$ cat config.mk
export PLATFORM = ihp-sg13g2
export DESIGN_NAME = sid_voice_sched_flat
export DESIGN_NICKNAME = d
export VERILOG_FILES = /design/src/rtl/sid_pkg.sv /design/src/rtl/sid_voice_sched_if.sv /design/src/rtl/sid_acc_step.sv /design/src/rtl/sid_voice_sched.sv /design/src/flat_wrapper.sv
export SDC_FILE = /design/constraint.sdc
export NUM_CORES = 1
export LEC_CHECK = 0
export ABC_AREA = 1
export BUFFER_PORTS_ARGS = -buffer_cell sg13g2_buf_1
export CAP_MARGIN = 20
export CORE_ASPECT_RATIO = 0.7
export CORE_MARGIN = 25
export CORE_UTILIZATION = 40
export DETAILED_ROUTE_END_ITERATION = 8
export HOLD_SLACK_MARGIN = 0.05
export MAX_ROUTING_LAYER = Metal4
export PLACE_DENSITY = 0.69
export SLEW_MARGIN = 20
export SYNTH_ARGS = -nofsm -noshare
export SYNTH_HDL_FRONTEND = slang
export SYNTH_HIERARCHICAL = 1
export SYNTH_SLANG_ARGS = --single-unit
$ cat constraint.sdc
create_clock -name clk -period 24.6 [get_ports clk]
set_clock_uncertainty 0.15 [all_clocks]
set_input_delay 1.23 -clock clk [delete_from_list [all_inputs] [get_ports clk]]
set_output_delay 1.23 -clock clk [all_outputs]
set_load 0.01 [all_outputs]
$ cat src/rtl/sid_pkg.sv
// Shared constants, types and the noise LFSR shift for the SID voice scheduler.
package sid_pkg;

  localparam int unsigned ACC_W         = 24;
  localparam int unsigned LFSR_W        = 23;
  localparam int unsigned LFSR_TAP_A    = 17;
  localparam int unsigned LFSR_TAP_B    = 22;
  localparam int unsigned NOISE_CLK_BIT = 19;
  localparam int unsigned FREQ_W        = 16;
  localparam int unsigned VIDX_W        = 3;
  localparam int unsigned MAX_VOICES    = 8;
  localparam int unsigned OSC3_W        = 8;

  typedef struct packed {
    logic test;
    logic sync;
  } voice_ctrl_t;

  typedef logic [VIDX_W-1:0] voice_idx_t;

  typedef enum logic {
    IDLE = 1'b0,
    SLOT = 1'b1
  } sched_state_t;

  // One noise clock: shift left, feed back tap A xor tap B.
  function automatic logic [LFSR_W-1:0] lfsr_shift(input logic [LFSR_W-1:0] l);
    return {l[LFSR_W-2:0], l[LFSR_TAP_A] ^ l[LFSR_TAP_B]};
  endfunction

endpackage

$ cat src/rtl/sid_voice_sched_if.sv
// Register-write / slot-result bus between the decoder, the scheduler and the waveform generators.
interface sid_voice_sched_if;
  import sid_pkg::*;

  logic                clk_en;
  logic                wr_en;
  voice_idx_t          wr_voice;
  logic [FREQ_W-1:0]   wr_freq;
  logic                wr_test;
  logic                wr_sync;
  logic                ovr_clr;
  logic                busy;
  logic                out_valid;
  voice_idx_t          out_voice;
  logic [ACC_W-1:0]    out_acc;
  logic [LFSR_W-1:0]   out_lfsr;
  logic                out_sync;
  logic                overrun;
  logic [OSC3_W-1:0]   osc3_out;

  modport master (
    output clk_en, wr_en, wr_voice, wr_freq, wr_test, wr_sync, ovr_clr,
    input  busy, out_valid, out_voice, out_acc, out_lfsr, out_sync, overrun, osc3_out
  );

  modport slave (
    input  clk_en, wr_en, wr_voice, wr_freq, wr_test, wr_sync, ovr_clr,
    output busy, out_valid, out_voice, out_acc, out_lfsr, out_sync, overrun, osc3_out
  );

endinterface

$ cat src/rtl/sid_acc_step.sv
// Combinational single-voice step: phase accumulate, hard sync, test bit and noise clock.
module sid_acc_step
  import sid_pkg::*;
(
  input  logic [ACC_W-1:0]  acc_i,
  input  logic [FREQ_W-1:0] freq_i,
  input  logic [LFSR_W-1:0] lfsr_i,
  input  voice_ctrl_t       ctrl_i,
  input  logic              src_sync_i,
  output logic [ACC_W-1:0]  acc_next_c_o,
  output logic [LFSR_W-1:0] lfsr_next_c_o,
  output logic              sync_c_o
);

  logic [ACC_W-1:0] sum;

  assign sum = acc_i + ACC_W'(freq_i);

  // Test overrides sync; noise clocks on a 0->1 of the noise bit of the final value.
  always_comb begin
    acc_next_c_o  = sum;
    lfsr_next_c_o = lfsr_i;
    if (ctrl_i.sync && src_sync_i) begin
      acc_next_c_o = '0;
    end
    if (ctrl_i.test) begin
      acc_next_c_o  = '0;
      lfsr_next_c_o = '1;
    end else if (!acc_i[NOISE_CLK_BIT] && acc_next_c_o[NOISE_CLK_BIT]) begin
      lfsr_next_c_o = lfsr_shift(lfsr_i);
    end
  end

  assign sync_c_o = !acc_i[ACC_W-1] && acc_next_c_o[ACC_W-1];

endmodule

$ cat src/rtl/sid_voice_sched.sv
// Sequences NUM_VOICES voices through one shared step datapath per SID tick.
// Optional OSC3 read-back register enabled by SID_OSC3_READ_EN.
module sid_voice_sched
  import sid_pkg::*;
#(
  parameter int unsigned NUM_VOICES = 3
) (
  input  logic            clk,
  input  logic            reset,
  sid_voice_sched_if.slave bus
);

  localparam voice_idx_t LAST_IDX = voice_idx_t'(NUM_VOICES - 1);

  sched_state_t          state_q;
  voice_idx_t            idx_q;
  logic [FREQ_W-1:0]     freq_q [MAX_VOICES];
  voice_ctrl_t           ctrl_q [MAX_VOICES];
  logic [ACC_W-1:0]      acc_q  [MAX_VOICES];
  logic [LFSR_W-1:0]     lfsr_q [MAX_VOICES];
  logic [MAX_VOICES-1:0] sync_pend_q;
  logic [MAX_VOICES-1:0] sync_snap_q;

  logic                  busy_q;
  logic                  out_valid_q;
  voice_idx_t            out_voice_q;
  logic [ACC_W-1:0]      out_acc_q;
  logic [LFSR_W-1:0]     out_lfsr_q;
  logic                  out_sync_q;
  logic                  overrun_q;

  voice_idx_t            src_idx;
  logic [ACC_W-1:0]      acc_d;
  logic [LFSR_W-1:0]     lfsr_d;
  logic                  sync_d;
  logic                  wr_ok;

  // Voice 0 syncs from the last voice's edge of the previous tick.
  assign src_idx = (idx_q == '0) ? LAST_IDX : idx_q - voice_idx_t'(1);
  assign wr_ok   = bus.wr_en && (32'(bus.wr_voice) < NUM_VOICES);

  sid_acc_step u_step (
    .acc_i         (acc_q[idx_q]),
    .freq_i        (freq_q[idx_q]),
    .lfsr_i        (lfsr_q[idx_q]),
    .ctrl_i        (ctrl_q[idx_q]),
    .src_sync_i    (sync_snap_q[src_idx]),
    .acc_next_c_o  (acc_d),
    .lfsr_next_c_o (lfsr_d),
    .sync_c_o      (sync_d)
  );

  always_ff @(posedge clk or posedge reset) begin
    if (reset) begin
      state_q     <= IDLE;
      idx_q       <= '0;
      freq_q      <= '{default: '0};
      ctrl_q      <= '{default: '0};
      acc_q       <= '{default: '0};
      lfsr_q      <= '{default: '1};
      sync_pend_q <= '0;
      sync_snap_q <= '0;
      busy_q      <= 1'b0;
      out_valid_q <= 1'b0;
      out_voice_q <= '0;
      out_acc_q   <= '0;
      out_lfsr_q  <= '0;
      out_sync_q  <= 1'b0;
      overrun_q   <= 1'b0;
    end else begin
      out_valid_q <= 1'b0;

      if (wr_ok) begin
        freq_q[bus.wr_voice] <= bus.wr_freq;
        ctrl_q[bus.wr_voice] <= '{test: bus.wr_test, sync: bus.wr_sync};
      end

      // A tick arriving mid-sequence is dropped; setting beats clearing.
      if (bus.clk_en && busy_q) begin
        overrun_q <= 1'b1;
      end else if (bus.ovr_clr) begin
        overrun_q <= 1'b0;
      end

      case (state_q)
        IDLE: begin
          if (bus.clk_en) begin
            sync_snap_q <= sync_pend_q;
            idx_q       <= '0;
            busy_q      <= 1'b1;
            state_q     <= SLOT;
          end
        end
        SLOT: begin
          acc_q[idx_q]       <= acc_d;
          lfsr_q[idx_q]      <= lfsr_d;
          sync_pend_q[idx_q] <= sync_d;
          out_valid_q        <= 1'b1;
          out_voice_q        <= idx_q;
          out_acc_q          <= acc_d;
          out_lfsr_q         <= lfsr_d;
          out_sync_q         <= sync_d;
          if (idx_q == LAST_IDX) begin
            busy_q  <= 1'b0;
            state_q <= IDLE;
          end else begin
            idx_q <= idx_q + voice_idx_t'(1);
          end
        end
      endcase
    end
  end

  assign bus.busy      = busy_q;
  assign bus.out_valid = out_valid_q;
  assign bus.out_voice = out_voice_q;
  assign bus.out_acc   = out_acc_q;
  assign bus.out_lfsr  = out_lfsr_q;
  assign bus.out_sync  = out_sync_q;
  assign bus.overrun   = overrun_q;

`ifdef SID_OSC3_READ_EN
  logic [OSC3_W-1:0] osc3_q;

  // Upper accumulator byte of voice 2, held for CPU read-back.
  always_ff @(posedge clk or posedge reset) begin
    if (reset) begin
      osc3_q <= '0;
    end else if (state_q == SLOT && idx_q == voice_idx_t'(2)) begin
      osc3_q <= acc_d[ACC_W-1 -: OSC3_W];
    end
  end

  assign bus.osc3_out = osc3_q;
`else
  assign bus.osc3_out = '0;
`endif

endmodule

$ cat src/flat_wrapper.sv
// flat-port wrapper written by rule: the top's interface ports become plain ports
module sid_voice_sched_flat import sid_pkg::*;
#(
  parameter int unsigned NUM_VOICES = 3
)
  (clk, reset, bus_clk_en, bus_wr_en, bus_wr_voice, bus_wr_freq, bus_wr_test, bus_wr_sync, bus_ovr_clr, bus_busy, bus_out_valid, bus_out_voice, bus_out_acc, bus_out_lfsr, bus_out_sync, bus_overrun, bus_osc3_out);
  sid_voice_sched_if bus_i ();
  input  logic clk;
  input  logic reset;
  input wire logic [$bits(bus_i.clk_en)-1:0] bus_clk_en;
  input wire logic [$bits(bus_i.wr_en)-1:0] bus_wr_en;
  input wire logic [$bits(bus_i.wr_voice)-1:0] bus_wr_voice;
  input wire logic [$bits(bus_i.wr_freq)-1:0] bus_wr_freq;
  input wire logic [$bits(bus_i.wr_test)-1:0] bus_wr_test;
  input wire logic [$bits(bus_i.wr_sync)-1:0] bus_wr_sync;
  input wire logic [$bits(bus_i.ovr_clr)-1:0] bus_ovr_clr;
  output wire logic [$bits(bus_i.busy)-1:0] bus_busy;
  output wire logic [$bits(bus_i.out_valid)-1:0] bus_out_valid;
  output wire logic [$bits(bus_i.out_voice)-1:0] bus_out_voice;
  output wire logic [$bits(bus_i.out_acc)-1:0] bus_out_acc;
  output wire logic [$bits(bus_i.out_lfsr)-1:0] bus_out_lfsr;
  output wire logic [$bits(bus_i.out_sync)-1:0] bus_out_sync;
  output wire logic [$bits(bus_i.overrun)-1:0] bus_overrun;
  output wire logic [$bits(bus_i.osc3_out)-1:0] bus_osc3_out;
  assign bus_i.clk_en = bus_clk_en;
  assign bus_i.wr_en = bus_wr_en;
  assign bus_i.wr_voice = bus_wr_voice;
  assign bus_i.wr_freq = bus_wr_freq;
  assign bus_i.wr_test = bus_wr_test;
  assign bus_i.wr_sync = bus_wr_sync;
  assign bus_i.ovr_clr = bus_ovr_clr;
  assign bus_busy = bus_i.busy;
  assign bus_out_valid = bus_i.out_valid;
  assign bus_out_voice = bus_i.out_voice;
  assign bus_out_acc = bus_i.out_acc;
  assign bus_out_lfsr = bus_i.out_lfsr;
  assign bus_out_sync = bus_i.out_sync;
  assign bus_overrun = bus_i.overrun;
  assign bus_osc3_out = bus_i.osc3_out;
  sid_voice_sched #(.NUM_VOICES(NUM_VOICES)) u_core (.clk(clk), .reset(reset), .bus(bus_i));
endmodule
==> results.md, run 1 <==
* Clock slew at reported path FFs at 0.02 ns
* Crit Path Max Fanout at 8
* CTS H-tree lvls at 4
* HPWL Detailed at 65000 um
* WP data arrival at 4.32 ns
* Period minus WS final at 4.28 ns
* Longest Clk Path Bufs at 3
* Relative slew slack at 82.3%
* Vias in the first global route at 20200
* Die Ht at 332 um
* FMAX at 234 MHz
* Clock power frac at 20.8%
* Worst slack at placement at 20.33 ns
* CP delay by family, top: simple AND/OR/NAND/NOR gates
* Global-route wire length before repair at roughly 130000 um
* Commonest non-fill, non-tap cells in the layout: nand2_1 (567), o21ai_1 (513), dfrbpq_1 (504)
* Tot GR Track Use at 10.0%
* Slew Viols, Final at 0
* Die ar. at 0.150 sq mm
* Max Cap Violations at 0
* Metal4 Routed Length at 1800 um
* Sinks on Clock Net at 504
* Ant. Diodes at 0
* Critical Path End Type: register
* Initial antenna violation count at 0
* Startpoint types: register
* Final total power at 3.49 mW
* Leading cell type in the layout, fill and taps excluded: nand2_1
* CTS tree: done
* Layout cell share with drive strength beyond 1 at 4.33%
* Root Driver: buf_16
* Routed Antenna Nets at 0
* Largest net degree at the start of global routing at 17
* Clock latency on the worst-skew pair at between 0.3 and 0.4 ns
* Number of port buffers at approximately 80
* Max-fanout violation count at 1
* Pwr dens at 71.9 mW/mm^2
* Fill cell count at between 6000 and 7000
* Placeable Area at 0.112 sq mm
* Setup TNS Final at 0 ns
* WL/cell at between 20 and 30 um
* Setup bufs post-CTS at 0
* Final WL at 85700 um
* Sequential power share at 47.9%
* Tap Count at 0
* Worst setup margin at 20.32 ns
* DRC at 0
* Logic pwr share at 31.3%
* Status: complete, but fails checks
* Metal3 wire len at 43100 um
* RSZ-0062 raised after global routing: no
* Starting Density at 40.4%
* VDD IR max at 1.63 mV
* Row count at 74
* Pint at approximately 2.4 mW
* DRT iter0 DRCs at 900
* Failing checks: fanout limit
* Synth-to-Final Area Change at 7.04%
* Worst-Margin Slew at 0.444 ns
* Synthesized area at between 0.04 and 0.05 sq mm
* Worst hold path class: reg2reg
* Net Switching at 1.11 mW
* Net Sw Frac at a little under a third
* Post-CTS sizing at 0
* RD Place Congestion at 0.573
* Ports at a little under 90
* Die Wd at roughly 450 um
* Final period utilization at 17.4%
* CTS buffer count at 80
* Yosys warns at 5
* Final Setup Violations at 0
* Vias/cell at roughly 6.2
* Seq/Total Area, Yosys at 54.4%
* Grt total ovfl at 0
* Largest stage delay, worst path at between 0.3 and 0.4 ns
* Total number of vias at 19400
* Synth Instances at around 2900
* Layout net count at 3147
* Netlist cell types at 36
* Required time of the worst setup path at 24.63 ns
* Post-route Metal2 wirelength at 40700 um
* Slowest CP cell: nand3_1
* Yosys reg bits at 504
* DR pass1 iterations at 5
* Final Hold Viols at 0
* Average cell area after synthesis at 15.8 sq um
* Leak at 4260 nW
* CTS Hold Buffers Added at 0
* Crit path buf inv count at 7
* Crit-path most repeated cell: nand2_2
* WS Path Type: reg2reg
-- metal layers --
layer	share of wire, %	global-route usage (%)
Metal2	48	15.7
Metal4	2.1	0.0552
Metal3	50	13.5
Metal5	0	-
-- stage by stage --
stage          hold slack, ns  utilization, %  instance area, sq um  std cells
2_1_floorplan          0.0618               -                 45400       2871
3_3_place_gp            0.128            40.0                 44900       3039
3_5_place_dp            0.131            40.0                 44900       3039
4_1_cts                 0.139            43.2                 48600       3120
5_1_grt                 0.146            43.2                 48600       3120
6_report                0.135            43.2                 48600       3120
-- worst paths after layout --
kind,start,end,slack (ns),cells past startpoint
hold / removal,u_core/acc_q[95]$_DFFE_PP0P_,u_core/acc_q[95]$_DFFE_PP0P_,0.14,2
hold reg to reg,u_core/acc_q[95]$_DFFE_PP0P_,u_core/acc_q[95]$_DFFE_PP0P_,0.14,2
min in group asynchronous,reset,u_core/bus.out_acc[3]$_DFFE_PP0P_,1.13,2
setup reg to reg,u_core/idx_q[1]$_DFFE_PP0P_,u_core/lfsr_q[16]$_DFFE_PP1P_,20.32,31
setup / recovery,u_core/idx_q[1]$_DFFE_PP0P_,u_core/lfsr_q[16]$_DFFE_PP1P_,20.32,31
max in group asynchronous,reset,u_core/bus.out_acc[13]$_DFFE_PP0P_,21.27,10
-- kinds of logic (layout without fill, tap and decap cells) --
group / Yosys count / after routing / synth area share, %
DFF: 504 / 504 / 54.4
xor gates and xnor gates: 12 / 12 / 0.384
and+or+nand+nor: 1024 / 1024 / 17.8
other: 1 / 8 / 0.0160
buffers and inverters: 525 / 774 / 11.3
muxes: 6 / 6 / 0.240
AOI/OAI and AO/OA: 792 / 792 / 15.9
-- flip-flops by register name, indices dropped and copies added, names as in the netlist, 3 cells and up --
register              cells
u_core/acc_q            192
u_core/lfsr_q           184
u_core/freq_q            48
u_core/bus.out_acc       24
u_core/bus.out_lfsr      23
u_core/sync_pend_q        8
u_core/sync_snap_q        8
u_core/ctrl_q             6
u_core/bus.out_voice      3
u_core/idx_q              3
-- power groups by stage --
| stage | Combinational [mW] | Clock [mW] | Sequential (mW) |
|---|---|---|---|
| 6_report | 1.09 | 0.728 | 1.67 |
| 3_3_place_gp | 1.06 | 0 | 1.68 |
| 5_1_grt | 1.24 | 0.759 | 1.69 |
| 3_5_place_dp | 1.09 | 0 | 1.68 |
| 4_1_cts | 1.09 | 0.729 | 1.67 |
| 2_1_floorplan | 0.871 | 0 | 1.70 |
-- Yosys cell counts --
cell,instances,area [sq um]
a21o_1,3,38.1
a21oi_1,275,2490
a22oi_1,1,10.8
and2_1,2,18.1
and3_1,2,25.4
buf_1,83,602
buf_16,8,363
buf_2,51,463
buf_4,49,711
buf_8,61,1440
dfrbpq_1,504,24700
inv_1,266,1450
inv_2,2,14.5
inv_4,3,32.7
inv_8,2,36.3
mux2_1,6,109
nand2_1,567,4120
nand2_2,38,414
nand2b_1,2,18.1
nand2b_2,2,29.0
nand3_1,119,1080
nand3b_1,2,25.4
nand4_1,48,523
nor2_1,211,1530
nor2_2,4,43.5
nor2b_1,10,90.7
nor3_1,10,90.7
nor3_2,1,16.3
nor4_1,1,10.9
nor4_2,1,21.8
o21ai_1,513,4650
or2_1,3,27.2
or2_2,1,10.9
tielo,1,7.26
xnor2_1,7,102
xor2_1,5,72.6
-- worst register-to-register path: cells and delay by family (launching register included) --
| kind | cells | stage delay (ns) |
|---|---|---|
| simple gates | 19 | 1.99 |
| xor+xnor | 1 | 0.15 |
| flops | 1 | 0.29 |
| compound gates | 4 | 0.34 |
| buf+inv | 7 | 1.23 |
-- layout make-up --
type	count	area [sq um]	area share, %
clock buffers	81	3670	7.56
repair buffers	420	3050	6.28
tie cells	8	58.1	0.120
multi-input cells	1834	15600	32.1
flip-flops and latches	504	24700	50.8
inverters	273	1530	3.15
Power figures use the tool's default switching activity.
==> inputs of run 2 (changes only) <==
==> constraint.sdc (replaced) <==
create_clock -name clk -period 4.4 [get_ports clk]
set_clock_uncertainty 0.15 [all_clocks]
set_input_delay 0.22 -clock clk [delete_from_list [all_inputs] [get_ports clk]]
set_output_delay 0.22 -clock clk [all_outputs]
set_load 0.01 [all_outputs]
==> results.md, run 2 (synthesis gave the netlist of run 1 again) <==
* Status: complete, but fails checks
* Failing checks: fanout limit
* Final WL at about 86000 um
* Crit-path most repeated cell: nand2_2
* Max-fanout violation count at 1
* Clock latency on the worst-skew pair at 0.32 ns
* Leading cell type in the layout, fill and taps excluded: nand2_1
* HPWL Detailed at 65400 um
* Startpoint types: register
* Tap Count at 0
* Largest stage delay, worst path at about 0.31 ns
* CTS buffer count at 80
* Number of port buffers at about 80
* Worst-Margin Slew at ~0.57 ns
* Setup TNS Final at 0 ns
* WP data arrival at 3.92 ns
* Row count at between 70 and 80
* VDD IR max at approximately 13 mV
* Largest register FFs at ~190
* Biggest register: u_core/acc_q
* Clock slew at reported path FFs at 0.02 ns
* Critical Path End Type: register
* Reg2Reg Launch Point: u_core/idx_q[1]$_DFFE_PP0P_
* Vias in the first global route at 20500
* CTS tree: done
* Sinks on Clock Net at 504
* Required time of the worst setup path at 4.43 ns
* Final period utilization at 88.3%
* Ports at 88
* DR pass1 iterations at 5
* CTS H-tree lvls at 4
* WL/cell at 27.3 um
* Relative slew slack at between 70 and 80%
* Global-route wire length before repair at 135000 um
* Longest Clk Path Bufs at 3
* Period minus WS final at around 4 ns
* Slew Viols, Final at 0
* Setup bufs post-CTS at 0
* Die Ht at 332 um
* Hold path startpoint: bus_wr_voice[2]
* Die Wd at between 400 and 500 um
* Top flop regs: u_core/acc_q: 192 flops, u_core/lfsr_q: 184 flops, u_core/freq_q: 48 flops
* Layout net count at 3183
* Post-CTS sizing at 0
* Final Hold Viols at 0
* Vias/cell at roughly 6.2
* Crit Path Max Fanout at 8
* Max Cap Violations at 0
* DRT iter0 DRCs at just under 1000
* Final Setup Violations at 0
* Die ar. at 0.150 sq mm
* Commonest non-fill, non-tap cells in the layout: nand2_1 (567), o21ai_1 (513), dfrbpq_1 (504)
* Tot GR Track Use at 10.1%
* CP delay by family, top: simple AND/OR/NAND/NOR gates
* Largest net degree at the start of global routing at 17
* Layout cell share with drive strength beyond 1 at approximately 4.4%
* Leak at between 4000 and 5000 nW
* Routed Antenna Nets at 0
* Worst setup margin at between 0.5 and 0.6 ns
* Pwr dens at 398 mW/mm^2
* Worst slack at placement at 0.549 ns
* CTS Hold Buffers Added at 24
* Worst hold path class: in2reg
* RD Place Congestion at roughly 0.57
* RSZ-0062 raised after global routing: no
* Crit path buf inv count at 6
* Root Driver: buf_16
* Grt total ovfl at 0
* R2r setup slk at 0.52 ns
* R2R cell count at 31
* Starting Density at 40.4%
* WS Path Type: reg2reg
* Ant. Diodes at 0
* DRC at 0
* Hold endpoint: u_core/freq_q[107]$_DFFE_PP0P_
* Placeable Area at 0.112 sq mm
* FMAX at 257 MHz
* Slowest CP cell: nand3_1
* Reg-to-Reg End: u_core/lfsr_q[13]$_DFFE_PP1P_
* Initial antenna violation count at 0
* Synth-to-Final Area Change at 8.17%
* Worst hold path depth at 4
* Utilization after layout at 43.7%
* Total number of vias at 19600
* Worst hold margin at 0.108 ns
run 2: cell types whose count changed in the layout (fill, tap and decap cells not counted), sizes merged:
| cell | before | now |
|---|---|---|
| buf | 501 | 513 |
| dlygate4sd3 | 0 | 24 |
run 2: tightest hold or removal path, cell delays in order:
cell and delay (ns):
buf_1 0.06, nand3b_1 0.12, nand2_1 0.07, o21ai_1 0.04
run 2: worst max path at each step:
| stage | startpoint | end | slack [ns] | cells past startpoint |
|---|---|---|---|---|
| 2_1_floorplan | u_core/idx_q[1]$_DFFE_PP0P_ | u_core/lfsr_q[18]$_DFFE_PP1P_ | 1.57 | 33 |
| 3_3_place_gp | u_core/idx_q[1]$_DFFE_PP0P_ | u_core/lfsr_q[13]$_DFFE_PP1P_ | 0.66 | 31 |
| 3_5_place_dp | u_core/idx_q[1]$_DFFE_PP0P_ | u_core/lfsr_q[13]$_DFFE_PP1P_ | 0.55 | 31 |
| 4_1_cts | u_core/idx_q[1]$_DFFE_PP0P_ | u_core/lfsr_q[13]$_DFFE_PP1P_ | 0.56 | 31 |
| 5_1_grt | u_core/idx_q[1]$_DFFE_PP0P_ | u_core/lfsr_q[13]$_DFFE_PP1P_ | 0.20 | 31 |
| 6_report | u_core/idx_q[1]$_DFFE_PP0P_ | u_core/lfsr_q[13]$_DFFE_PP1P_ | 0.52 | 31 |
run 2: final cells by class:
class                           instances  area (sq um)
Clock buffer                           81          3670
Multi-Input combinational cell       1834         15600
Tie cell                                8          58.1
Timing Repair Buffer                  456          3550
Sequential cell                       504         24700
Inverter                              273          1540
Fill cell                            6726         63300
run 2: power breakdown:
group          total (mW)  switching (mW)  internal (mW)
Sequential           9.35           0.540           8.81
Clock                4.05            1.38           2.67
Combinational        6.16            4.34           1.81
run 2: routing by layer:
| metal | vias to the layer above | wire length [um] | global-route usage [%] |
|---|---|---|---|
| Metal1 | 10300 | - | - |
| Metal2 | 9087 | 41400 | 15.8 |
| Metal3 | 253 | 43300 | 13.7 |
| Metal4 | 0 | 1580 | 0.0166 |
| Metal5 | - | 0 | - |
run 2: per-stage QoR:
stage / cell area, sq um / total power, mW / std cells
detailed placement: 45000 / 15.5 / 3051
global placement: 45000 / 15.4 / 3051
global route: 49100 / 20.7 / 3156
finish: 49100 / 19.6 / 3156
floorplan: 45400 / 14.2 / 2871
CTS: 49100 / 19.6 / 3156
==> inputs of run 3 (changes only) <==
--- a/config.mk
+++ b/config.mk
@@ -9,14 +9,13 @@
 export BUFFER_PORTS_ARGS = -buffer_cell sg13g2_buf_1
 export CAP_MARGIN = 20
 export CORE_ASPECT_RATIO = 0.7
-export CORE_MARGIN = 25
+export CORE_MARGIN = 20
 export CORE_UTILIZATION = 40
 export DETAILED_ROUTE_END_ITERATION = 8
 export HOLD_SLACK_MARGIN = 0.05
 export MAX_ROUTING_LAYER = Metal4
-export PLACE_DENSITY = 0.69
+export PLACE_DENSITY = 0.7
 export SLEW_MARGIN = 20
 export SYNTH_ARGS = -nofsm -noshare
 export SYNTH_HDL_FRONTEND = slang
-export SYNTH_HIERARCHICAL = 1
 export SYNTH_SLANG_ARGS = --single-unit
==> results.md, run 3 <==
* Status: complete, but fails checks
* Failing checks: fanout limit
* WP data arrival at 3.84 ns
* Leak at 3630 nW
* Initial antenna violation count at 0
* Post-synth top area share at 62.2%
* Crit Path Max Fanout at 8
* Worst hold path class: reg2reg
* DR pass1 iterations at 4
* Root Driver: buf_16
* DRC at 0
* Leading area contributor after synthesis: dfrbpq_1
* Synth Instances at 2218
* Biggest register: u_core.acc_q
* Synth-to-Final Area Change at 8.53%
* Vias/cell at 6.67
* Die Ht at 301 um
* Commonest non-fill, non-tap cells in the layout: dfrbpq_1 (494), nor2_1 (342), buf_1 (328)
* Routed Antenna Nets at 0
* Placed cells at about 2200
* WS Path Type: reg2reg
* Placed cell area at 0.0381 sq mm
* CTS buffer count at between 70 and 80
* HPWL Detailed at 51000 um
* Main flop type after synthesis: dfrbpq_1
* Ant. Diodes at 0
* Layout net count at 2295
* DRT iter0 DRCs at 715
* Largest net degree at the start of global routing at 17
* Yosys reg bits at 494
* WL/cell at 30.2 um
* Critical Path End Type: register
* Tap Count at 0
* Number of port buffers at roughly 80
* Setup bufs post-CTS at 0
* VDD IR max at 6.49 mV
* Synthesized area at 0.0389 sq mm
* Slowest CP cell: nor4_2
* Slew Viols, Final at 0
* Largest stage delay, worst path at 0.28 ns
* Global-route wire length before repair at approximately 110000 um
* FMAX at roughly 260 MHz
* Utilization after layout at 44.1%
* Netlist cell types at 35
* Period minus WS final at ~3.8 ns
* Synth top cells by count: dfrbpq_1 (494), buf_1 (356), nor2_1 (342)
* Final Setup Violations at 0
* Vias in the first global route at 16200
* Ports at 88
* Layout Cells excl Fill at 2270
* Worst slack at placement at 0.697 ns
* Top-count cell post-synth: dfrbpq_1
* Required time of the worst setup path at about 4.5 ns
* Die ar. at 0.124 sq mm
* Die Wd at just over 400 um
* Sinks on Clock Net at just under 500
* Yosys warns at 1
* Worst-Margin Slew at slightly above 0.9 ns
* RD Place Congestion at ~0.57
* Final Hold Viols at 0
* Crit-path most repeated cell: nand2_2
* Worst setup margin at 0.606 ns
* Max-fanout violation count at 1
* CTS tree: done
* CTS H-tree lvls at 4
* Tot GR Track Use at 9.85%
* Longest Clk Path Bufs at 3
* Top flop regs: u_core.acc_q: 192 flops, u_core.lfsr_q: 184 flops, u_core.freq_q: 48 flops
* Worst hold margin at 0.0547 ns
* Final total power at 16.2 mW
* Leading cell type in the layout, fill and taps excluded: dfrbpq_1
* Max Cap Violations at 0
* Post-route design area at 0.0422 sq mm
* Startpoint types: register
* Final WL at 68600 um
* Fill cell count at 5460
* Largest register FFs at between 150 and 200
* Row count at slightly below 70
* Layout cell share with drive strength beyond 1 at 6.87%
* Setup TNS Final at 0 ns
* Average cell area after synthesis at approximately 18 sq um
* Total number of vias at around 15000
* RSZ-0062 raised after global routing: no
* Grt total ovfl at 0
* Placeable Area at between 0.09 and 0.1 sq mm
* Top cells by area, synth: dfrbpq_1 (62%), buf_1 (6.6%), nor2_1 (6.4%)
* Seq/Total Area, Yosys at 62.2%
* Final period utilization at 86.2%
* Clock slew at reported path FFs at 0.02 ns
* Starting Density at 40.7%
* Pwr dens at 384 mW/mm^2
* Relative slew slack at 63.2%
* Clock latency on the worst-skew pair at 0.32 ns
-- run 3: report_power, final --
part	switching [mW]	internal, mW
clock	1.31	2.67
combinational	2.92	1.39
sequential	0.358	7.56
total	4.60	11.6
-- run 3: metal layers --
metal | track usage (%) | vias to the layer above | routed length, um
Metal1 | - | 7589 | -
Metal2 | 16.8 | 7265 | 35100
Metal3 | 12.1 | 288 | 32100
Metal4 | 0.0581 | 0 | 1360
Metal5 | - | - | 0
-- run 3: worst paths after layout --
check	slack (ns)	startpoint	cells after the start	end
worst max-delay path	0.61	u_core.idx_q[0]$_DFFE_PP0P_	29	u_core.bus.out_lfsr[8]$_DFFE_PP0P_
worst min-delay path	0.05	u_core.lfsr_q[29]$_DFFE_PP1P_	0	u_core.lfsr_q[29]$_DFFE_PP1P_
worst max register to register	0.61	u_core.idx_q[0]$_DFFE_PP0P_	29	u_core.bus.out_lfsr[8]$_DFFE_PP0P_
worst min register to register	0.05	u_core.lfsr_q[29]$_DFFE_PP1P_	0	u_core.lfsr_q[29]$_DFFE_PP1P_
max in group asynchronous	2.42	reset	9	u_core.lfsr_q[105]$_DFFE_PP1P_
min in group asynchronous	0.38	reset	3	u_core.lfsr_q[29]$_DFFE_PP1P_
-- run 3: worst max-delay path, delay by kind of cell (launching register included) --
family          cells  cell delay (ns)
compound gates      3             0.37
simple gates       22             1.92
flops               1             0.27
buf+inv             4             0.94
-- run 3: cell type report --
cell class | count | area, sq um | share of cell area [%]
multi-input cells | 1269 | 11100 | 26.3
repair buffers | 355 | 2810 | 6.66
clock buffers | 81 | 3670 | 8.70
flip-flops and latches | 494 | 24200 | 57.3
tie cells | 8 | 58.1 | 0.137
clock inverters | 1 | 7.26 | 0.0172
inverters | 62 | 399 | 0.945
-- run 3: kinds of logic (layout without fill, tap and decap cells) --
family                    after synthesis  count (layout)  synth area share, %
and+or+nand+nor                       807             807                 16.6
AOI/OAI and AO/OA                     448             448                 11.3
DFF                                   494             494                 62.2
muxes                                   7               7                0.326
buffers and inverters                 454             499                 9.31
other                                   1               8               0.0186
xor gates and xnor gates                7               7                0.261
-- run 3: repair_timing --
item | in CTS | in global routing
gates resized for setup | 0 | 0
hold buffers | 26 | 0
endpoints found under the setup margin | 0 | 0
endpoints found under the hold margin | 58 | 0
